File: src/rtl/display_pkg.sv
// display_pkg: shared types and segment constants for the display arbiter
package display_pkg;
    typedef logic [3:0][7:0] seg_frame_t;
    typedef enum logic [1:0] {IDLE, NOTE, MSG} disp_arb_state_t;
    localparam logic [7:0] SEG_BLANK = 8'hFF;
    localparam logic [7:0] SEG_DASH  = 8'hBF;
endpackage

File: src/rtl/scan_prescaler.sv
// scan_prescaler: divides clk down to a one-cycle digit-step tick every SCAN_DIV cycles
module scan_prescaler #(
    parameter int SCAN_DIV = 262144
) (
    input  logic clk,
    input  logic rst_n,
    output logic tick
);
    localparam int W = $clog2(SCAN_DIV);
    logic [W-1:0] r_cnt;
    assign tick = (r_cnt == W'(SCAN_DIV - 1));
    // count 0..SCAN_DIV-1 and wrap on the tick cycle
    always_ff @(posedge clk or negedge rst_n) begin
        if (!rst_n) r_cnt <= '0;
        else        r_cnt <= tick ? '0 : r_cnt + 1'b1;
    end
endmodule

File: src/rtl/display_arbiter.sv
// display_arbiter: shares the 4-digit 7-segment display between note view and buffered messages; DISPLAY_ARB_RETRIGGER_EN lets a new message replace one on screen
module display_arbiter
    import display_pkg::*;
#(
    parameter int SCAN_DIV   = 262144,
    parameter int HOLD_TICKS = 1024
) (
    input  logic        clk,
    input  logic        rst_n,
    input  logic        note_valid,
    input  logic [31:0] note_seg,
    input  logic        msg_req,
    input  logic [31:0] msg_seg,
    output logic        msg_ack,
    output logic        busy,
    output logic [3:0]  an,
    output logic [7:0]  seg
);
    localparam int HW = $clog2(HOLD_TICKS + 1);
`ifdef DISPLAY_ARB_RETRIGGER_EN
    localparam bit RETRIG = 1'b1;
`else
    localparam bit RETRIG = 1'b0;
`endif

    logic             w_tick;
    disp_arb_state_t  r_state, w_state_nxt;
    logic [HW-1:0]    r_hold, w_hold_nxt;
    seg_frame_t       r_buf, w_buf_nxt, w_frame;
    logic             r_run, w_run;
    logic [1:0]       r_digit, w_digit_nxt;
    logic             r_ack, r_busy;
    logic [3:0]       r_an;
    logic [7:0]       r_seg;
    logic             w_accept, w_expire;

    scan_prescaler #(.SCAN_DIV(SCAN_DIV)) u_prescaler (
        .clk   (clk),
        .rst_n (rst_n),
        .tick  (w_tick)
    );

    assign msg_ack = r_ack;
    assign busy    = r_busy;
    assign an      = r_an;
    assign seg     = r_seg;

    // next state, hold counter, buffer and scan position; the ack cycle is excluded so a still-high request is not taken twice
    always_comb begin
        w_accept    = msg_req && !r_ack && (r_state != MSG || RETRIG);
        w_expire    = (r_state == MSG) && w_tick && (r_hold == HW'(HOLD_TICKS - 1));
        w_state_nxt = note_valid ? NOTE : IDLE;
        w_hold_nxt  = r_hold;
        w_buf_nxt   = r_buf;
        if (w_accept) begin
            w_state_nxt = MSG;
            w_hold_nxt  = '0;
            w_buf_nxt   = msg_seg;
        end else if (r_state == MSG) begin
            w_state_nxt = w_expire ? (note_valid ? NOTE : IDLE) : MSG;
            w_hold_nxt  = w_expire ? '0 : (w_tick ? r_hold + 1'b1 : r_hold);
        end
        w_frame     = (r_state == MSG)  ? r_buf :
                      (r_state == NOTE) ? seg_frame_t'(note_seg) : {4{SEG_DASH}};
        w_run       = r_run | w_tick;
        w_digit_nxt = (w_tick && r_run) ? r_digit + 2'd1 : r_digit;
    end

    // state register plus registered outputs; an and seg are loaded from the same digit so they always move together
    always_ff @(posedge clk or negedge rst_n) begin
        if (!rst_n) begin
            r_state <= IDLE;
            r_hold  <= '0;
            r_buf   <= {4{SEG_BLANK}};
            r_run   <= 1'b0;
            r_digit <= 2'd0;
            r_ack   <= 1'b0;
            r_busy  <= 1'b0;
            r_an    <= 4'hF;
            r_seg   <= SEG_BLANK;
        end else begin
            r_state <= w_state_nxt;
            r_hold  <= w_hold_nxt;
            r_buf   <= w_buf_nxt;
            r_run   <= w_run;
            r_digit <= w_digit_nxt;
            r_ack   <= w_accept;
            r_busy  <= (w_state_nxt == MSG);
            r_an    <= w_run ? ~(4'b0001 << w_digit_nxt) : 4'hF;
            r_seg   <= w_run ? w_frame[w_digit_nxt] : SEG_BLANK;
        end
    end
endmodule
File: config.mk
export PLATFORM = asap7
export DESIGN_NAME = display_arbiter
export DESIGN_NICKNAME = d
export VERILOG_FILES = /design/src/rtl/display_pkg.sv /design/src/rtl/scan_prescaler.sv /design/src/rtl/display_arbiter.sv
export SDC_FILE = /design/constraint.sdc
export NUM_CORES = 1
export LEC_CHECK = 0
export BUFFER_PORTS_ARGS = -buffer_cell BUFx2_ASAP7_75t_R
export CAP_MARGIN = 20
export CELL_PAD_IN_SITES_DETAIL_PLACEMENT = 0
export CELL_PAD_IN_SITES_GLOBAL_PLACEMENT = 2
export CORE_AREA = 1 1 12.9 13.1
export CORNER = BC
export CTS_CLUSTER_DIAMETER = 25
export DETAILED_ROUTE_END_ITERATION = 8
export DIE_AREA = 0 0 13.9 14.1
export PLACE_DENSITY_LB_ADDON = 0.1
export SLEW_MARGIN = 10
export SYNTH_ARGS = -nofsm -noshare
export SYNTH_HDL_FRONTEND = slang
export SYNTH_SLANG_ARGS = --single-unit
File: constraint.sdc
# times in ps, capacitances in fF
create_clock -name clk -period 380 [get_ports clk]
set_input_delay 38 -clock clk [delete_from_list [all_inputs] [get_ports clk]]
set_output_delay 38 -clock clk [all_outputs]
set_load 2 [all_outputs]
File: asap7_excerpts/config.mk
# From asap7/config.mk (excerpt)
# A value set with ?= is a default, which the design's own settings replace.
export DONT_USE_CELLS          = *x1p*_ASAP7* *xp*_ASAP7*
export DONT_USE_CELLS          += SDF* ICG*
export MIN_ROUTING_LAYER       ?= M2
export MIN_CLK_ROUTING_LAYER   ?= M4
export MAX_ROUTING_LAYER       ?= M7
File: asap7_excerpts/tech.lef
# From asap7/lef/asap7_tech_1x_201209.lef (excerpt)
LAYER M2
  TYPE ROUTING ;
  DIRECTION HORIZONTAL ;
  WIDTH 0.018 ;
  PITCH 0.045 0.036 ;
END M2
LAYER M3
  TYPE ROUTING ;
  DIRECTION VERTICAL ;
  PITCH 0.036 ;
  WIDTH 0.018 ;
END M3
LAYER M4
  TYPE ROUTING ;
  DIRECTION HORIZONTAL ;
  PITCH 0.048 ;
  WIDTH 0.024 ;
END M4
LAYER M5
  TYPE ROUTING ;
  DIRECTION VERTICAL ;
  PITCH 0.048 ;
  WIDTH 0.024 ;
END M5
LAYER M6
  TYPE ROUTING ;
  DIRECTION HORIZONTAL ;
  PITCH 0.064 ;
  WIDTH 0.032 ;
END M6
LAYER M7
  TYPE ROUTING ;
  DIRECTION VERTICAL ;
  PITCH 0.064 ;
  WIDTH 0.032 ;
  TYPE ROUTING ;
  DIRECTION VERTICAL ;
END M7
# From asap7/lef/asap7sc7p5t_28_R_1x_220121a.lef (excerpt)
SITE asap7sc7p5t
  CLASS CORE ;
  SIZE 0.054 BY 0.270 ;
END asap7sc7p5t
File: asap7_excerpts/setRC.tcl
# From asap7/setRC.tcl (excerpt)
# kohm/um and fF/um, for estimates until the routed wires are extracted.
set_layer_rc -layer M2 -resistance 4.62311E-02 -capacitance 1.84542E-01
set_layer_rc -layer M3 -resistance 3.63251E-02 -capacitance 1.53955E-01
set_layer_rc -layer M4 -resistance 2.03083E-02 -capacitance 1.89434E-01
set_layer_rc -layer M5 -resistance 1.93005E-02 -capacitance 1.71593E-01
set_layer_rc -layer M6 -resistance 1.18619E-02 -capacitance 1.76146E-01
set_layer_rc -layer M7 -resistance 1.25311E-02 -capacitance 1.47030E-01
set_wire_rc -signal -resistance 3.23151E-02 -capacitance 1.73323E-01
set_wire_rc -clock -resistance 5.13971E-02 -capacitance 1.44549E-01
File: asap7_excerpts/cells.lib
/* Excerpt of the cell library that the flow read, with its values unchanged. It holds, for a
   selection of cell families, the type with the most instances after synthesis (run 1). Some cells
   of the worst setup path after synthesis (run 1) are included. Some of that path's arcs have their
   delay table, in full. All files have the units and conditions of the first. Everything else is
   left out. */
/* asap7/lib/NLDM/asap7sc7p5t_AO_RVT_FF_nldm_211120.lib.gz */
library (asap7sc7p5t_AO_RVT_FF_nldm_211120) {
  delay_model : table_lookup;
  capacitive_load_unit (1,ff);
  leakage_power_unit : "1pW";
  time_unit : "1ps";
  voltage_unit : "1V";
  input_threshold_pct_fall : 50;
  input_threshold_pct_rise : 50;
  nom_temperature : 0;
  nom_voltage : 0.77;
  output_threshold_pct_fall : 50;
  output_threshold_pct_rise : 50;
  slew_lower_threshold_pct_fall : 10;
  slew_lower_threshold_pct_rise : 10;
  slew_upper_threshold_pct_fall : 90;
  slew_upper_threshold_pct_rise : 90;
  operating_conditions (PVT_0P77V_0C) {
    process : 1;
    temperature : 0;
    voltage : 0.77;
  }
  cell (AO21x1_ASAP7_75t_R) {
    area : 0.08748;
    leakage_power () {
      value : 82.0151;
    }
    pin (Y) {
      direction : output;
      function : "(A1 * A2) + (B)";
    }
    pin (A1) {
      direction : input;
      capacitance : 0.620008;
    }
    pin (A2) {
      direction : input;
      capacitance : 0.634173;
    }
    pin (B) {
      direction : input;
      capacitance : 0.634463;
    }
  }
}
/* asap7/lib/NLDM/asap7sc7p5t_INVBUF_RVT_FF_nldm_220122.lib.gz */
library (asap7sc7p5t_INVBUF_RVT_FF_nldm_211120) {
  cell (INVx1_ASAP7_75t_R) {
    area : 0.04374;
    leakage_power () {
      value : 32.6162;
    }
    pin (Y) {
      direction : output;
      function : "!A";
    }
    pin (A) {
      direction : input;
      capacitance : 0.683716;
    }
  }
}
/* asap7/lib/NLDM/asap7sc7p5t_SIMPLE_RVT_FF_nldm_211120.lib.gz */
library (asap7sc7p5t_SIMPLE_RVT_FF_nldm_250407) {
  lu_table_template (delay_template_7x7) {
    variable_1 : input_net_transition;
    variable_2 : total_output_net_capacitance;
  }
  cell (AND2x2_ASAP7_75t_R) {
    area : 0.08748;
    cell_leakage_power : 91.3895;
    leakage_power () {
      value : 91.3895;
    }
    pin (Y) {
      direction : output;
      function : "(A * B)";
    }
    pin (A) {
      direction : input;
      capacitance : 0.565527;
    }
    pin (B) {
      direction : input;
      capacitance : 0.577011;
    }
  }
  cell (OR4x1_ASAP7_75t_R) {
    area : 0.10206;
    pin (Y) {
      direction : output;
      function : "(A) + (B) + (C) + (D)";
      timing () {
        related_pin : "D";
        timing_sense : positive_unate;
        timing_type : combinational;
        cell_fall (delay_template_7x7) {
          index_1 ("5, 10, 20, 40, 80, 160, 320");
          index_2 ("0.72, 1.44, 2.88, 5.76, 11.52, 23.04, 46.08");
          values ( \
            "25.4774, 28.3551, 33.0621, 40.9857, 55.1036, 82.0395, 135.341", \
            "26.2724, 29.148, 33.85, 41.7729, 55.8902, 82.8226, 136.125", \
            "27.7786, 30.6621, 35.3639, 43.2724, 57.4055, 84.3501, 137.654", \
            "30.1552, 33.0999, 37.8695, 45.8455, 59.9948, 86.9274, 140.229", \
            "33.5614, 36.5843, 41.473, 49.6212, 63.9987, 91.0379, 144.367", \
            "39.403, 42.5948, 47.7187, 56.1561, 70.6351, 97.8213, 151.307", \
            "50.4451, 53.9127, 59.4377, 68.282, 83.3181, 110.779, 164.325" \
          );
        }
      }
    }
    pin (A) {
      direction : input;
      capacitance : 0.65693;
    }
    pin (B) {
      direction : input;
      capacitance : 0.613645;
    }
    pin (C) {
      direction : input;
      capacitance : 0.612334;
    }
    pin (D) {
      direction : input;
      capacitance : 0.630443;
    }
  }
  cell (XOR2x2_ASAP7_75t_R) {
    area : 0.16038;
    pin (Y) {
      direction : output;
      function : "(A * !B) + (!A * B)";
      timing () {
        related_pin : "B";
        timing_sense : non_unate;
        timing_type : combinational;
        cell_rise (delay_template_7x7) {
          index_1 ("5, 10, 20, 40, 80, 160, 320");
          index_2 ("1.44, 2.88, 5.76, 11.52, 23.04, 46.08, 92.16");
          values ( \
            "23.7563, 26.3745, 30.8549, 38.8895, 54.2573, 84.6917, 145.422", \
            "25.3921, 28.0178, 32.4869, 40.5247, 55.8974, 86.3347, 147.082", \
            "28.3523, 30.9757, 35.4471, 43.4804, 58.8523, 89.293, 150.045", \
            "32.7811, 35.3928, 39.8584, 47.8967, 63.2699, 93.7107, 154.458", \
            "39.2371, 41.8523, 46.3264, 54.3679, 69.7531, 100.177, 160.907", \
            "48.7828, 51.403, 55.8866, 63.9474, 79.327, 109.777, 170.522", \
            "63.5591, 66.2051, 70.6985, 78.7952, 94.2042, 124.651, 185.44" \
          );
        }
      }
    }
    pin (A) {
      direction : input;
      capacitance : 0.995826;
    }
    pin (B) {
      direction : input;
      capacitance : 1.08174;
    }
  }
}
/* asap7/lib/NLDM/asap7sc7p5t_SEQ_RVT_FF_nldm_220123.lib */
library (asap7sc7p5t_SEQ_RVT_FF_nldm_220123) {
  lu_table_template (delay_template_7x7) {
    variable_1 : input_net_transition;
    variable_2 : total_output_net_capacitance;
  }
  cell (DFFASRHQNx1_ASAP7_75t_R) {
    area : 0.37908;
    leakage_power () {
      value : 190.671;
    }
    pin (QN) {
      direction : output;
      function : "IQN";
      timing () {
        related_pin : "CLK";
        timing_sense : non_unate;
        timing_type : rising_edge;
        cell_fall (delay_template_7x7) {
          index_1 ("5, 10, 20, 40, 80, 160, 320");
          index_2 ("0.72, 1.44, 2.88, 5.76, 11.52, 23.04, 46.08");
          values ( \
            "36.5224, 40.4407, 46.7566, 56.3899, 71.9257, 99.6584, 153.253", \
            "38.0546, 41.9779, 48.2945, 57.9249, 73.4601, 101.169, 154.744", \
            "40.8568, 44.7739, 51.0991, 60.73, 76.2625, 103.966, 157.508", \
            "45.0069, 48.9207, 55.2367, 64.8754, 80.4174, 108.155, 161.747", \
            "50.5199, 54.4289, 60.7485, 70.3828, 85.9414, 113.695, 167.257", \
            "57.7569, 61.6462, 67.9493, 77.5765, 93.1119, 120.851, 174.49", \
            "66.8251, 70.6945, 76.9778, 86.5942, 102.135, 129.85, 183.41" \
          );
        }
      }
    }
    pin (CLK) {
      direction : input;
      capacitance : 0.503152;
    }
    pin (D) {
      direction : input;
      capacitance : 0.623429;
    }
    pin (RESETN) {
      direction : input;
      capacitance : 0.802909;
    }
    pin (SETN) {
      direction : input;
      capacitance : 1.16446;
    }
    ff (IQN,IQNN) {
      clear : "!SETN";
      clocked_on : "CLK";
      next_state : "!D";
      preset : "!RESETN";
    }
  }
}
The excerpt's cells in the synthesized netlist (run 1):

Cells by type
* DFFASRHQNx1: number 79, area 29.947 um2
* INVx1: number 41, area 1.793 um2
* AO21x1: number 32, area 2.799 um2
* AND2x2: number 29, area 2.537 um2
* XOR2x2: number 16, area 2.566 um2
* OR4x1: number 7, area 0.714 um2
* types not in the excerpt (18): number 151, area 16.169 um2
* total: number 355, area 56.527 um2

Worst setup path after synthesis (run 1), arc by arc:

No wires, ideal clock.

* path type: register to register
* clock arrival at the launching flip-flop: 0.0 ps

Arcs
* DFFASRHQNx1: pins CLK->QN, edges rise->fall, input transition 0.0 ps, load capacitance 3.98 fF, arc delay 48.9 ps
* OR5x1: pins E->Y, edges fall->fall, input transition 32.1 ps, load capacitance 3.99 fF, arc delay 46.8 ps
* OR2x2: pins A->Y, edges fall->fall, input transition 28.0 ps, load capacitance 2.35 fF, arc delay 23.0 ps
* OR3x1: pins A->Y, edges fall->fall, input transition 10.6 ps, load capacitance 0.58 fF, arc delay 18.9 ps
* BUFx2: pins A->Y, edges fall->fall, input transition 8.0 ps, load capacitance 7.11 fF, arc delay 22.0 ps
* OR4x1: pins D->Y, edges fall->fall, input transition 20.5 ps, load capacitance 1.68 fF, arc delay 31.5 ps
* XOR2x2: pins B->Y, edges fall->rise, input transition 15.1 ps, load capacitance 0.58 fF, arc delay 25.3 ps
* AND2x2: pins B->Y, edges rise->rise, input transition 6.5 ps, load capacitance 0.62 fF, arc delay 13.6 ps

* data arrival time: 230.0 ps
* required time: 365.4 ps
* slack: 135.3 ps

==> implementation parameters, run 1 <==
Parameter                              Value

Status
  Run status ... finished clean

Worst setup path
  Longest individual stage delay on the worst path ... 56 ps
  Critical-path top delay cell ... DFFASRHQNx1_ASAP7_75t_R
  Cell seen most often among critical-path stages ... NOR2x2_ASAP7_75t_R
  Arrival time at the worst endpoint ... 344 ps
  Top cell family by delay on the critical path ... simple AND/OR/NAND/NOR gates
  Worst path cell trace ... OR5x1 > OR3x1 > NOR2x2 > NOR2x2 > OA211x2 > OA33x2
  Path type of the worst setup path ... reg -> reg
  Worst path required time ... 422 ps
  Crit path depth ... 6
  WP buf/inv ... 0
  Worst setup EP type ... flop
  Number of cells traversed by the worst register-to-register path ... 6
  Type of origin of the critical path ... flop
  CP Max Fanout ... 20

STA
  FMAX ... about 3300 MHz
  Setup TNS ... 0 ps
  Actual slew at the worst max-slew pin ... approximately 230 ps
  Final worst-path cycle share ... 79.5%
  RSZ-0062 raised after global routing ... no
  Setup WS post-layout ... 77.9 ps
  Time the worst path needs with I/O delays and setup ... 302 ps
  Hold Violations, Final ... 0
  Worst hold slack ... 4.07 ps
  Clock skew after layout ... 3.82 ps
  Max-Slew Margin vs Limit ... 29.2%
  Number of pins exceeding their max-slew limit in the final report ... 0
  Final setup vio count ... 0

Die
  Std-Cell Core Area ... 140 um2
  Site Rows ... 44
  Die H ... ~14 um
  Horiz. Die Dim ... roughly 14 um
  Starting density of the core ... 40.2%
  I/O pins ... 82
  Area of the die ... 196 um2

Yosys
  Post-synthesis share of cell area spent on xor and xnor gates ... 4.54%
  Most used flip-flop cell after synthesis ... DFFASRHQNx1_ASAP7_75t_R
  Share of synthesized cell area in and, or, nand and nor gates ... 16.8%
  Fraction of the mapped netlist area in compound gates ... 19.4%
  Average cell area after synthesis ... ~0.16 um2
  Register bit count reported by yosys ... 79
  Combinational family with the most area after synthesis ... compound AO/OA/AOI/OAI gates
  Number of warnings printed during yosys synthesis ... 1
  Number of instances in the synthesized netlist ... around 360
  Unique cell type count in the Yosys netlist ... 24
  Mapped cell area ... 56.5 um2
  Fraction of the yosys area taken by sequential cells ... 53.0%
  Fraction of synthesis flops using an asynchronous set or reset pin ... 100%
  Arithmetic-cell share of the synthesized area counting full adders, half adders and majority gates ... 0%

Global route
  Global routing usage summed across all routing layers ... 7.77%
  Largest net degree at the start of global routing ... 49
  Global-route wire length before repair ... approximately 1900 um
  Global route total overflow ... 0
  Via count of the first global-routing pass ... 3,717

Placement
  # port buffers ... 81
  Placed Cells ... 586
  Placement-stage worst setup slack ... ~84 ps
  Hpwl dp ... approximately 860 um
  RePlAce Congestion ... approximately 0.55
  Placed cell area ... 67.1 um2

Power
  PwrDens ... 13,600 nW/um2
  LEAKAGE ... 33.0 nW
  IR drop worst, VDD ... ~0.0033 V
  Sum of internal, switching and leakage power ... roughly 0.95 mW

Cells and area
  Diodes inserted ... 0
  Relative area change from synthesis to final layout ... 23.1%
  Number of nets at the end of the flow ... 589
  Storage element area ... about 30 um2
  Layout cell share with drive strength beyond 1 ... 41.0%
  Multi-input gate area in the final layout ... 23.1 um2
  Final cell area excluding filler cells ... 69.6 um2
  Number of non-filler instances in the completed layout ... 613
  Final-layout fill cell count ... 768
  Fin util ... between 40 and 50%

Detailed routing
  Initial DRT Pass Iterations ... 4
  M3 wire length ... 499 um
  Total wire length ... 1180 um
  Routed vias/inst ... 6.45
  DRC viols ... 0
  Post-route M2 wirelength ... 523 um
  M4 Wirelength ... 90 um
  Initial DRC Count ... 94
  Remaining antenna violation count after routing ... 0
  Total via count after detailed routing ... 3,956
  Routed WL per cell ... 1.92 um

Clock tree
  CTS HTree Levels ... 3
  Worst-skew pair later-pin latency ... 48 ps
  Number of sinks handled by clock tree synthesis ... 79
  CTS Buf Count ... 9
  CTS tree ... done
  Clock buffer depth ... 2
  Clock root buffer master ... BUFx4_ASAP7_75t_R
  Clock transition at path regs ... between 15 and 20 ps

Hold path
  Type of the tightest min-delay check ... in -> reg
  Min-Delay Path Depth ... 2

Flow run
  Max-Cap Viols ... 0
-- report_power, final --
group	switching, mW	internal (mW)
clock	0.101	0.0993
combinational	0.185	0.176
sequential	0.0384	0.347
total	0.325	0.623
-- layer usage --
layer | global-route usage, % | vias to the layer above | share of wire (%)
M3 | 13.1 | 206 | 42
M7 | 0 | - | 0
M2 | 19.4 | 2210 | 44
M5 | 3.79 | 0 | 5.4
M6 | 0 | 0 | 0
M4 | 2.33 | 60 | 7.6
M1 | - | 1480 | -
-- timing repair --
action	in CTS	in global routing
hold buffers	5	7
endpoints found under the setup margin	0	0
gates resized for setup	0	0
setup buffers	0	0
endpoints found under the hold margin	5	7
-- registers in the layout, summed over array words and instances, names as in the netlist --
register / cells
an: 4
r_hold: 11
r_digit: 2
r_buf: 32
busy: 1
msg_ack: 1
seg: 8
r_state: 1
u_prescaler.r_cnt: 18
r_run: 1
-- kinds of logic after synthesis --
family                    after synthesis
other                                   1
DFF                                    79
and+or+nand+nor                       105
AOI/OAI and AO/OA                      93
xor gates and xnor gates               16
buffers and inverters                  61
-- synth_stat cells (all sizes together) (4+ instances only) --
cell type | n | area, um2
AND2 | 29 | 2.54
AND3 | 6 | 0.525
AO21 | 32 | 2.80
AO22 | 4 | 0.525
BUF | 20 | 1.69
DFFASRHQN | 79 | 29.9
INV | 41 | 1.79
NAND2 | 20 | 1.75
NOR2 | 14 | 1.34
OA21 | 8 | 0.816
OA211 | 16 | 1.87
OA222 | 14 | 2.45
OA33 | 7 | 1.02
OAI21 | 11 | 1.28
OR2 | 10 | 0.875
OR3 | 16 | 1.40
OR4 | 7 | 0.714
XOR2 | 16 | 2.57
-- placed cells by master (no fill, tap or decap), drive strengths merged, types with 10 or more instances in the layout --
cell,count
OA222,14
OR2,10
TIEHI,79
AO21,32
AND2,29
OR3,16
DFFASRHQN,79
OA211,16
NAND2,20
INV,41
XOR2,16
BUF,112
NOR2,14
OAI21,11
-- final cells by class --
type / count / area share [%]
inverter: 41 / 2.58
tap: 88 / 3.69
sequential: 79 / 43.1
clock buffer: 15 / 2.33
timing repair buffer: 97 / 10.2
multi-input combinational: 214 / 33.1
tie: 79 / 4.97
-- worst paths after layout --
check                           slack [ps]                 start              endpoint
worst max-delay path                    78  u_prescaler.r_cnt[0]                seg[7]
worst min-delay path                     4           msg_seg[31]             r_buf[31]
worst max register to register          78  u_prescaler.r_cnt[0]                seg[7]
worst min register to register          43  u_prescaler.r_cnt[0]  u_prescaler.r_cnt[0]
max in group asynchronous              241                 rst_n            r_digit[1]
min in group asynchronous               43                 rst_n               msg_ack
Power figures use the tool's default switching activity.
==> run 2: changes to the inputs <==
--- a/config.mk
+++ b/config.mk
@@ -9,11 +9,11 @@
 export CAP_MARGIN = 20
 export CELL_PAD_IN_SITES_DETAIL_PLACEMENT = 0
 export CELL_PAD_IN_SITES_GLOBAL_PLACEMENT = 2
-export CORE_AREA = 1 1 12.9 13.1
+export CORE_AREA = 1 1 13.9 14.1
 export CORNER = BC
 export CTS_CLUSTER_DIAMETER = 25
 export DETAILED_ROUTE_END_ITERATION = 8
-export DIE_AREA = 0 0 13.9 14.1
+export DIE_AREA = 0 0 14.9 15.1
 export PLACE_DENSITY_LB_ADDON = 0.1
 export SLEW_MARGIN = 10
 export SYNTH_ARGS = -nofsm -noshare
==> constraint.sdc (replaced) <==
# times in ps, capacitances in fF
create_clock -name clk -period 260 [get_ports clk]
set_input_delay 26 -clock clk [delete_from_list [all_inputs] [get_ports clk]]
set_output_delay 26 -clock clk [all_outputs]
set_load 2 [all_outputs]
==> run 2 against run 1 <==
  * Total power increased by 49%
  * Global-route usage down 0.70 points
  * Combinational power grew 52%
  * Die area up 15%
  * Sequential share of layout area shrank 2.2 points
  * Via count grew 3.8%
  * Fmax rose by 23%
  * Largest cell class unchanged
  * Clock skew shrank 0.91 ps
  * Final cell count rose by 8.2%
  * Routed wire length is 9.3% higher
  * Cell area rose by 5.4%
  * Utilization down 5.5 points
==> implementation parameters, run 2 (synthesis gave the netlist of run 1 again) <==
Parameter                              Value

Clock tree
  Post-CTS Setup Bufs ... 0 (unchanged)
  Clock transition at path regs ... 17 ps (about the same)
  Clock buffer depth ... 2 (unchanged)
  CTS HTree Levels ... 3 (unchanged)
  CTS tree ... done (unchanged)
  Clock root buffer master ... BUFx4_ASAP7_75t_R (unchanged)
  CTS Buf Count ... 9 (unchanged)
  Number of sinks handled by clock tree synthesis ... 79 (unchanged)
  Worst-skew pair later-pin latency ... 47 ps (was 48 ps)

STA
  Hold Violations, Final ... 0 (unchanged)
  Max-Slew Margin vs Limit ... 76.9% (was 29.2%)
  Actual slew at the worst max-slew pin ... 74.1 ps (was 227 ps)
  Final setup vio count ... 0 (unchanged)
  Setup TNS ... 0 ps (unchanged)
  FMAX ... 4070 MHz (was 3310 MHz)
  Clock skew after layout ... 2.92 ps (was 3.82 ps)
  Worst hold slack ... 2.48 ps (was 4.07 ps)
  Final worst-path cycle share ... 94.5% (was 79.5%)
  Time the worst path needs with I/O delays and setup ... 246 ps (was 302 ps)
  Number of pins exceeding their max-slew limit in the final report ... 0 (unchanged)
  RSZ-0062 raised after global routing ... no (unchanged)

Power
  Portion of total power attributed to sequential cells ... 39.9% (was 40.7%)
  Net Sw Frac ... 33.8% (was 34.3%)
  IR drop worst, VDD ... 0.00476 V (was 0.00328 V)
  Cell internal pwr ... 0.934 mW (was 0.623 mW)
  Psw ... 0.477 mW (was 0.325 mW)
  Share of total power in the clock network ... 21.1% (about the same)
  LEAKAGE ... 36.3 nW (was 33.0 nW)
  Sum of internal, switching and leakage power ... 1.41 mW (was 0.948 mW)
  Proportion of power drawn by combinational gates ... 39.0% (was 38.2%)
  PwrDens ... 19,200 nW/um2 (was 13,600 nW/um2)

Detailed routing
  Remaining antenna violation count after routing ... 0 (unchanged)
  Total wire length ... 1290 um (was 1180 um)
  Routed WL per cell ... 1.94 um (was 1.92 um)
  Routed vias/inst ... 6.20 (was 6.45)
  Initial DRT Pass Iterations ... 4 (unchanged)
  Initial DRC Count ... 119 (was 94)
  Total via count after detailed routing ... 4,108 (was 3,956)
  DRC viols ... 0 (unchanged)

Hold path
  Destination of the worst hold path ... r_buf[13] (was r_buf[31])
  Type of the tightest min-delay check ... in -> reg (unchanged)
  Min-Delay Path Depth ... 3 (was 2)
  Min-delay src ... msg_seg[13] (was msg_seg[31])

Die
  Area of the die ... 225 um2 (was 196 um2)
  Std-Cell Core Area ... 167 um2 (was 140 um2)
  Horiz. Die Dim ... 14.9 um (was 13.9 um)
  I/O pins ... 82 (unchanged)
  Starting density of the core ... 33.9% (was 40.2%)
  Site Rows ... 48 (was 44)
  Die H ... 15.1 um (was 14.1 um)

Placement
  RePlAce Congestion ... 0.564 (was 0.555)
  # port buffers ... 81 (unchanged)
  Hpwl dp ... 951 um (was 857 um)
  Placed cell area ... 68.8 um2 (was 67.1 um2)

Cells and area
  Layout cell share with drive strength beyond 1 ... 45.3% (was 41.0%)
  Relative area change from synthesis to final layout ... 29.7% (was 23.1%)
  Top reg by flops ... r_buf (unchanged)
  Most common library cell in the layout ignoring fill and taps ... BUFx2_ASAP7_75t_R (unchanged)
  Registers with the most flip-flops ... r_buf: 32 flops, u_prescaler.r_cnt: 18 flops, r_hold: 11 flops (unchanged)
  Fin util ... 44.0% (was 49.5%)
  Commonest cells after routing, fill and taps aside ... BUFx2_ASAP7_75t_R, DFFASRHQNx1_ASAP7_75t_R, TIEHIx1_ASAP7_75t_R (unchanged)
  Final cell area excluding filler cells ... 73.3 um2 (was 69.6 um2)
  Diodes inserted ... 0 (unchanged)
  Number of flip-flops in the largest register ... 32 (unchanged)
  Number of nets at the end of the flow ... 632 (was 589)
  Final-layout fill cell count ... 921 (was 768)

Global route
  M2 capacity usage during global routing ... 17.2% (was 19.4%)
  Largest net degree at the start of global routing ... 35 (was 49)
  Global-route wire length before repair ... 1980 um (was 1890 um)
  Global routing usage summed across all routing layers ... 7.08% (was 7.77%)
  M3 demand-to-capacity share in global routing ... 12.5% (was 13.1%)
  Global route total overflow ... 0 (unchanged)
  Most used routing layer ... M2 (unchanged)
  M4 routing resource usage after global routing ... 2.25% (was 2.33%)
  Via count of the first global-routing pass ... 3,791 (was 3,717)

Worst setup path
  Type of origin of the critical path ... flop (unchanged)
  Flop2flop setup slack ... 14 ps (was 78 ps)
  Path type of the worst setup path ... reg -> reg (unchanged)
  CP Max Fanout ... 8 (was 20)
  Number of cells traversed by the worst register-to-register path ... 7 (was 6)
  Worst setup EP type ... flop (unchanged)
  Start of the worst register-to-register path ... u_prescaler.r_cnt[3] (was u_prescaler.r_cnt[0])
  Worst path required time ... 293 ps (was 422 ps)
  Reg-to-Reg End ... r_hold[6] (was seg[7])
  Arrival time at the worst endpoint ... 279 ps (was 344 ps)

Flow run
  Max-Cap Viols ... 0 (unchanged)

Status
  Run status ... finished clean (unchanged)
## run 2: power groups by stage
| stage | Combinational (mW) | Clock [mW] | Sequential (mW) |
|---|---|---|---|
| floorplan | 0.446 | 0 | 0.568 |
| global placement | 0.540 | 0 | 0.572 |
| detailed placement | 0.540 | 0 | 0.574 |
| CTS | 0.548 | 0.305 | 0.564 |
| global route | 0.582 | 0.320 | 0.568 |
| finish | 0.550 | 0.298 | 0.563 |
## run 2: how the worst max path moves through the flow
stage                                     from        end  slack, ps
after floorplan           u_prescaler.r_cnt[0]  r_hold[6]         15
after global placement    u_prescaler.r_cnt[3]  r_hold[6]         20
after detailed placement  u_prescaler.r_cnt[3]  r_hold[6]         16
after CTS                 u_prescaler.r_cnt[3]  r_hold[6]         13
after global routing      u_prescaler.r_cnt[3]  r_hold[6]          6
final                     u_prescaler.r_cnt[3]  r_hold[6]         14
## run 2: cell type report
type	instances	area, um2	share of cell area (%)
Clock buffer	14	1.65	2.25
Inverter	41	1.79	2.45
Multi-Input combinational cell	214	23.1	31.4
Sequential cell	79	29.9	40.9
Tap cell	96	2.80	3.82
Tie cell	79	3.46	4.71
Timing Repair Buffer	140	10.6	14.5
## run 2: worst max-delay path, cell delays in order (launching register included)
cell and delay (ps):
DFFASRHQNx1_ASAP7_75t_R 48, OR5x1_ASAP7_75t_R 35, BUFx3_ASAP7_75t_R 18, OR2x2_ASAP7_75t_R 20
OR3x1_ASAP7_75t_R 35, OR4x1_ASAP7_75t_R 34, XOR2x2_ASAP7_75t_R 26, AND2x2_ASAP7_75t_R 14
## run 2: what timing repair did
action,CTS,global route
hold buffers,22,17
setup endpoints to repair,0,0
endpoints found under the hold margin,29,17
resized for setup,0,0
## run 2: per-stage QoR
stage,setup slack [ps],cells
after floorplan,15.3,433
after global routing,5.89,663
after detailed placement,15.9,610
after CTS,13.3,646
final,14.2,663
after global placement,19.8,610
## run 2: routing by layer
layer	routed length [um]	share of wire [%]
M7	0	0
M6	0	0
M5	59	4.6
M4	92	7.2
M3	565	44
M2	569	44
==> run 3: changes to the inputs <==
--- a/config.mk
+++ b/config.mk
@@ -6,14 +6,13 @@
 export NUM_CORES = 1
 export LEC_CHECK = 0
 export BUFFER_PORTS_ARGS = -buffer_cell BUFx2_ASAP7_75t_R
-export CAP_MARGIN = 20
 export CELL_PAD_IN_SITES_DETAIL_PLACEMENT = 0
 export CELL_PAD_IN_SITES_GLOBAL_PLACEMENT = 2
-export CORE_AREA = 1 1 13.9 14.1
+export CORE_AREA = 1.5 1.5 14.4 14.6
 export CORNER = BC
 export CTS_CLUSTER_DIAMETER = 25
 export DETAILED_ROUTE_END_ITERATION = 8
-export DIE_AREA = 0 0 14.9 15.1
+export DIE_AREA = 0 0 15.9 16.1
 export PLACE_DENSITY_LB_ADDON = 0.1
 export SLEW_MARGIN = 10
 export SYNTH_ARGS = -nofsm -noshare
==> run 3 against run 2 <==
  * Clock skew rose by 0.28 ps
  * Fmax is 2.3% lower
  * Sequential share of layout area shrank 0.41 points
  * Utilization rose by 0.45 points
  * Count of clock-buffer cells in the layout down 1
  * Critical path type unchanged
  * Highest routed layer unchanged
==> implementation parameters, run 3 (synthesis gave the netlist of run 1 again) <==
Parameter                              Value

Status
  Run status ... finished clean (unchanged)

Detailed routing
  M3 wire length ... 588 um (was 565 um)
  DRC viols ... 0 (unchanged)
  Total via count after detailed routing ... 4,219 (was 4,108)
  Post-route M2 wirelength ... 566 um (was 569 um)
  Total wire length ... 1320 um (was 1290 um)
  Routed vias/inst ... 6.28 (was 6.20)
  Initial DRT Pass Iterations ... 3 (was 4)
  Remaining antenna violation count after routing ... 0 (unchanged)
  Initial DRC Count ... 147 (was 119)
  Routed WL per cell ... 1.96 um (was 1.94 um)
  M4 Wirelength ... 103 um (was 92 um)

Placement
  Placed Cells ... 608 (was 610)
  Hpwl dp ... 987 um (was 951 um)
  RePlAce Congestion ... 0.588 (was 0.564)
  Placement-stage worst setup slack ... 12.7 ps (was 15.9 ps)
  # port buffers ... 81 (unchanged)

Die
  Area of the die ... 256 um2 (was 225 um2)
  Site Rows ... 48 (unchanged)
  I/O pins ... 82 (unchanged)
  Starting density of the core ... 33.9% (unchanged)
  Die H ... 16.1 um (was 15.1 um)
  Horiz. Die Dim ... 15.9 um (was 14.9 um)
  Std-Cell Core Area ... 167 um2 (unchanged)

Clock tree
  CTS HTree Levels ... 3 (unchanged)
  Clock transition at path regs ... 19 ps (was 17 ps)
  CTS Buf Count ... 9 (unchanged)
  Worst-skew pair later-pin latency ... 48 ps (was 47 ps)
  Clock root buffer master ... BUFx4_ASAP7_75t_R (unchanged)
  CTS tree ... done (unchanged)
  Clock buffer depth ... 2 (unchanged)
  Number of sinks handled by clock tree synthesis ... 79 (unchanged)

Cells and area
  Number of flip-flops in the largest register ... 32 (unchanged)
  Diodes inserted ... 0 (unchanged)
  Multi-input gate area in the final layout ... 23.1 um2 (about the same)
  Layout cell share with drive strength beyond 1 ... 46.4% (was 45.3%)
  Most common library cell in the layout ignoring fill and taps ... BUFx2_ASAP7_75t_R (unchanged)
  Number of non-filler instances in the completed layout ... 672 (was 663)
  Commonest cells after routing, fill and taps aside ... BUFx2_ASAP7_75t_R, DFFASRHQNx1_ASAP7_75t_R, TIEHIx1_ASAP7_75t_R (unchanged)
  Final-layout fill cell count ... 920 (was 921)
  Storage element area ... 29.9 um2 (unchanged)
  Top reg by flops ... r_buf (unchanged)
  Number of nets at the end of the flow ... 639 (was 632)
  Registers with the most flip-flops ... r_buf: 32 flops, u_prescaler.r_cnt: 18 flops, r_hold: 11 flops (unchanged)
  Relative area change from synthesis to final layout ... 31.0% (was 29.7%)
  Fin util ... 44.5% (was 44.0%)

Worst setup path
  Arrival time at the worst endpoint ... 286 ps (was 279 ps)
  Type of origin of the critical path ... flop (unchanged)
  CP Max Fanout ... 10 (was 8)
  Worst path required time ... 294 ps (was 293 ps)
  Path type of the worst setup path ... reg -> reg (unchanged)
  Worst setup EP type ... flop (unchanged)

Power
  Psw ... 0.497 mW (was 0.477 mW)
  Share of total power in the clock network ... 23.2% (was 21.1%)
  Net Sw Frac ... 34.2% (was 33.8%)
  Portion of total power attributed to sequential cells ... 38.7% (was 39.9%)
  Proportion of power drawn by combinational gates ... 38.1% (was 39.0%)
  Sum of internal, switching and leakage power ... 1.45 mW (was 1.41 mW)
  PwrDens ... 19,600 nW/um2 (was 19,200 nW/um2)
  LEAKAGE ... 36.6 nW (was 36.3 nW)
  Cell internal pwr ... 0.955 mW (was 0.934 mW)
  IR drop worst, VDD ... 0.00475 V (was 0.00476 V)

STA
  Max-Slew Margin vs Limit ... 78.1% (was 76.9%)
  Clock skew after layout ... 3.20 ps (was 2.92 ps)
  Final worst-path cycle share ... 96.7% (was 94.5%)
  Hold Violations, Final ... 0 (unchanged)
  Final setup vio count ... 0 (unchanged)
  Setup TNS ... 0 ps (unchanged)
  Actual slew at the worst max-slew pin ... 70.1 ps (was 74.1 ps)
  RSZ-0062 raised after global routing ... no (unchanged)
  Setup WS post-layout ... 8.46 ps (was 14.2 ps)
  Number of pins exceeding their max-slew limit in the final report ... 0 (unchanged)
  FMAX ... 3980 MHz (was 4070 MHz)
  Time the worst path needs with I/O delays and setup ... 252 ps (was 246 ps)

Global route
  Global-route wire length before repair ... 2060 um (was 1980 um)
  Via count of the first global-routing pass ... 3,979 (was 3,791)
  Global route total overflow ... 0 (unchanged)
  Largest net degree at the start of global routing ... 36 (was 35)
  Global routing usage summed across all routing layers ... 6.42% (was 7.08%)

Hold path
  Type of the tightest min-delay check ... in -> reg (unchanged)

Flow run
  Max-Cap Viols ... 0 (unchanged)
[run 3: cell types whose count changed in the layout (fill, tap and decap cells not counted), sizes merged]
cell  change
BUF       +6
INV       +3
[run 3: what timing repair did]
item                                    CTS  global route
gates resized for setup                   0             1
setup buffers                             0             0
hold buffers                             44             4
endpoints found under the setup margin    0             3
hold endpoints to repair                 48             4
[run 3: per-stage QoR]
step                hold WS [ps]  instance area (um2)
floorplan                  0.208                 59.9
global placement            37.9                 68.6
detailed placement          37.6                 68.6
CTS                        0.122                 73.7
global route               0.385                 74.1
finish                      2.87                 74.1
[run 3: power groups by stage]
stage / clock network [mW] / logic (mW) / registers (mW)
floorplan: 0 / 0.446 / 0.568
global placement: 0 / 0.542 / 0.574
detailed placement: 0 / 0.540 / 0.575
CTS: 0.344 / 0.556 / 0.564
global route: 0.358 / 0.586 / 0.568
finish: 0.336 / 0.553 / 0.562
[run 3: layer usage]
metal	up-vias	track usage (%)	share of wire, %
M7	-	0	0
M6	0	0	0
M5	0	2.59	4.3
M4	62	2.09	7.8
M3	217	11.2	45
M2	2359	15.8	43
M1	1581	-	-
[run 3: cell type report]
| type | count | area share [%] |
|---|---|---|
| Clock inverter | 3 | 0.354 |
| Tie cell | 79 | 4.67 |
| Clock buffer | 13 | 2.28 |
| Inverter | 41 | 2.42 |
| Sequential cell | 79 | 40.4 |
| Multi-Input combinational cell | 214 | 31.1 |
| Timing Repair Buffer | 147 | 14.9 |
| Tap cell | 96 | 3.78 |
[run 3: final timing paths]
kind / from / to / slack (ps) / depth (start not counted)
max: u_prescaler.r_cnt[2] / r_hold[6] / 8 / 6
min: msg_seg[2] / r_buf[2] / 3 / 3
max reg2reg: u_prescaler.r_cnt[2] / r_hold[6] / 8 / 6
min reg2reg: r_buf[22] / r_buf[22] / 47 / 2
max in group asynchronous: rst_n / r_buf[16] / 174 / 4
min in group asynchronous: rst_n / u_prescaler.r_cnt[6] / 7 / 3
[run 3: worst max-delay path, stage by stage, from the launching register on]
cell	delay [ps]
DFFASRHQNx1_ASAP7_75t_R	50
OR5x1_ASAP7_75t_R	46
OR2x2_ASAP7_75t_R	24
OR3x1_ASAP7_75t_R	40
OR4x1_ASAP7_75t_R	35
XOR2x2_ASAP7_75t_R	26
AND2x2_ASAP7_75t_R	14
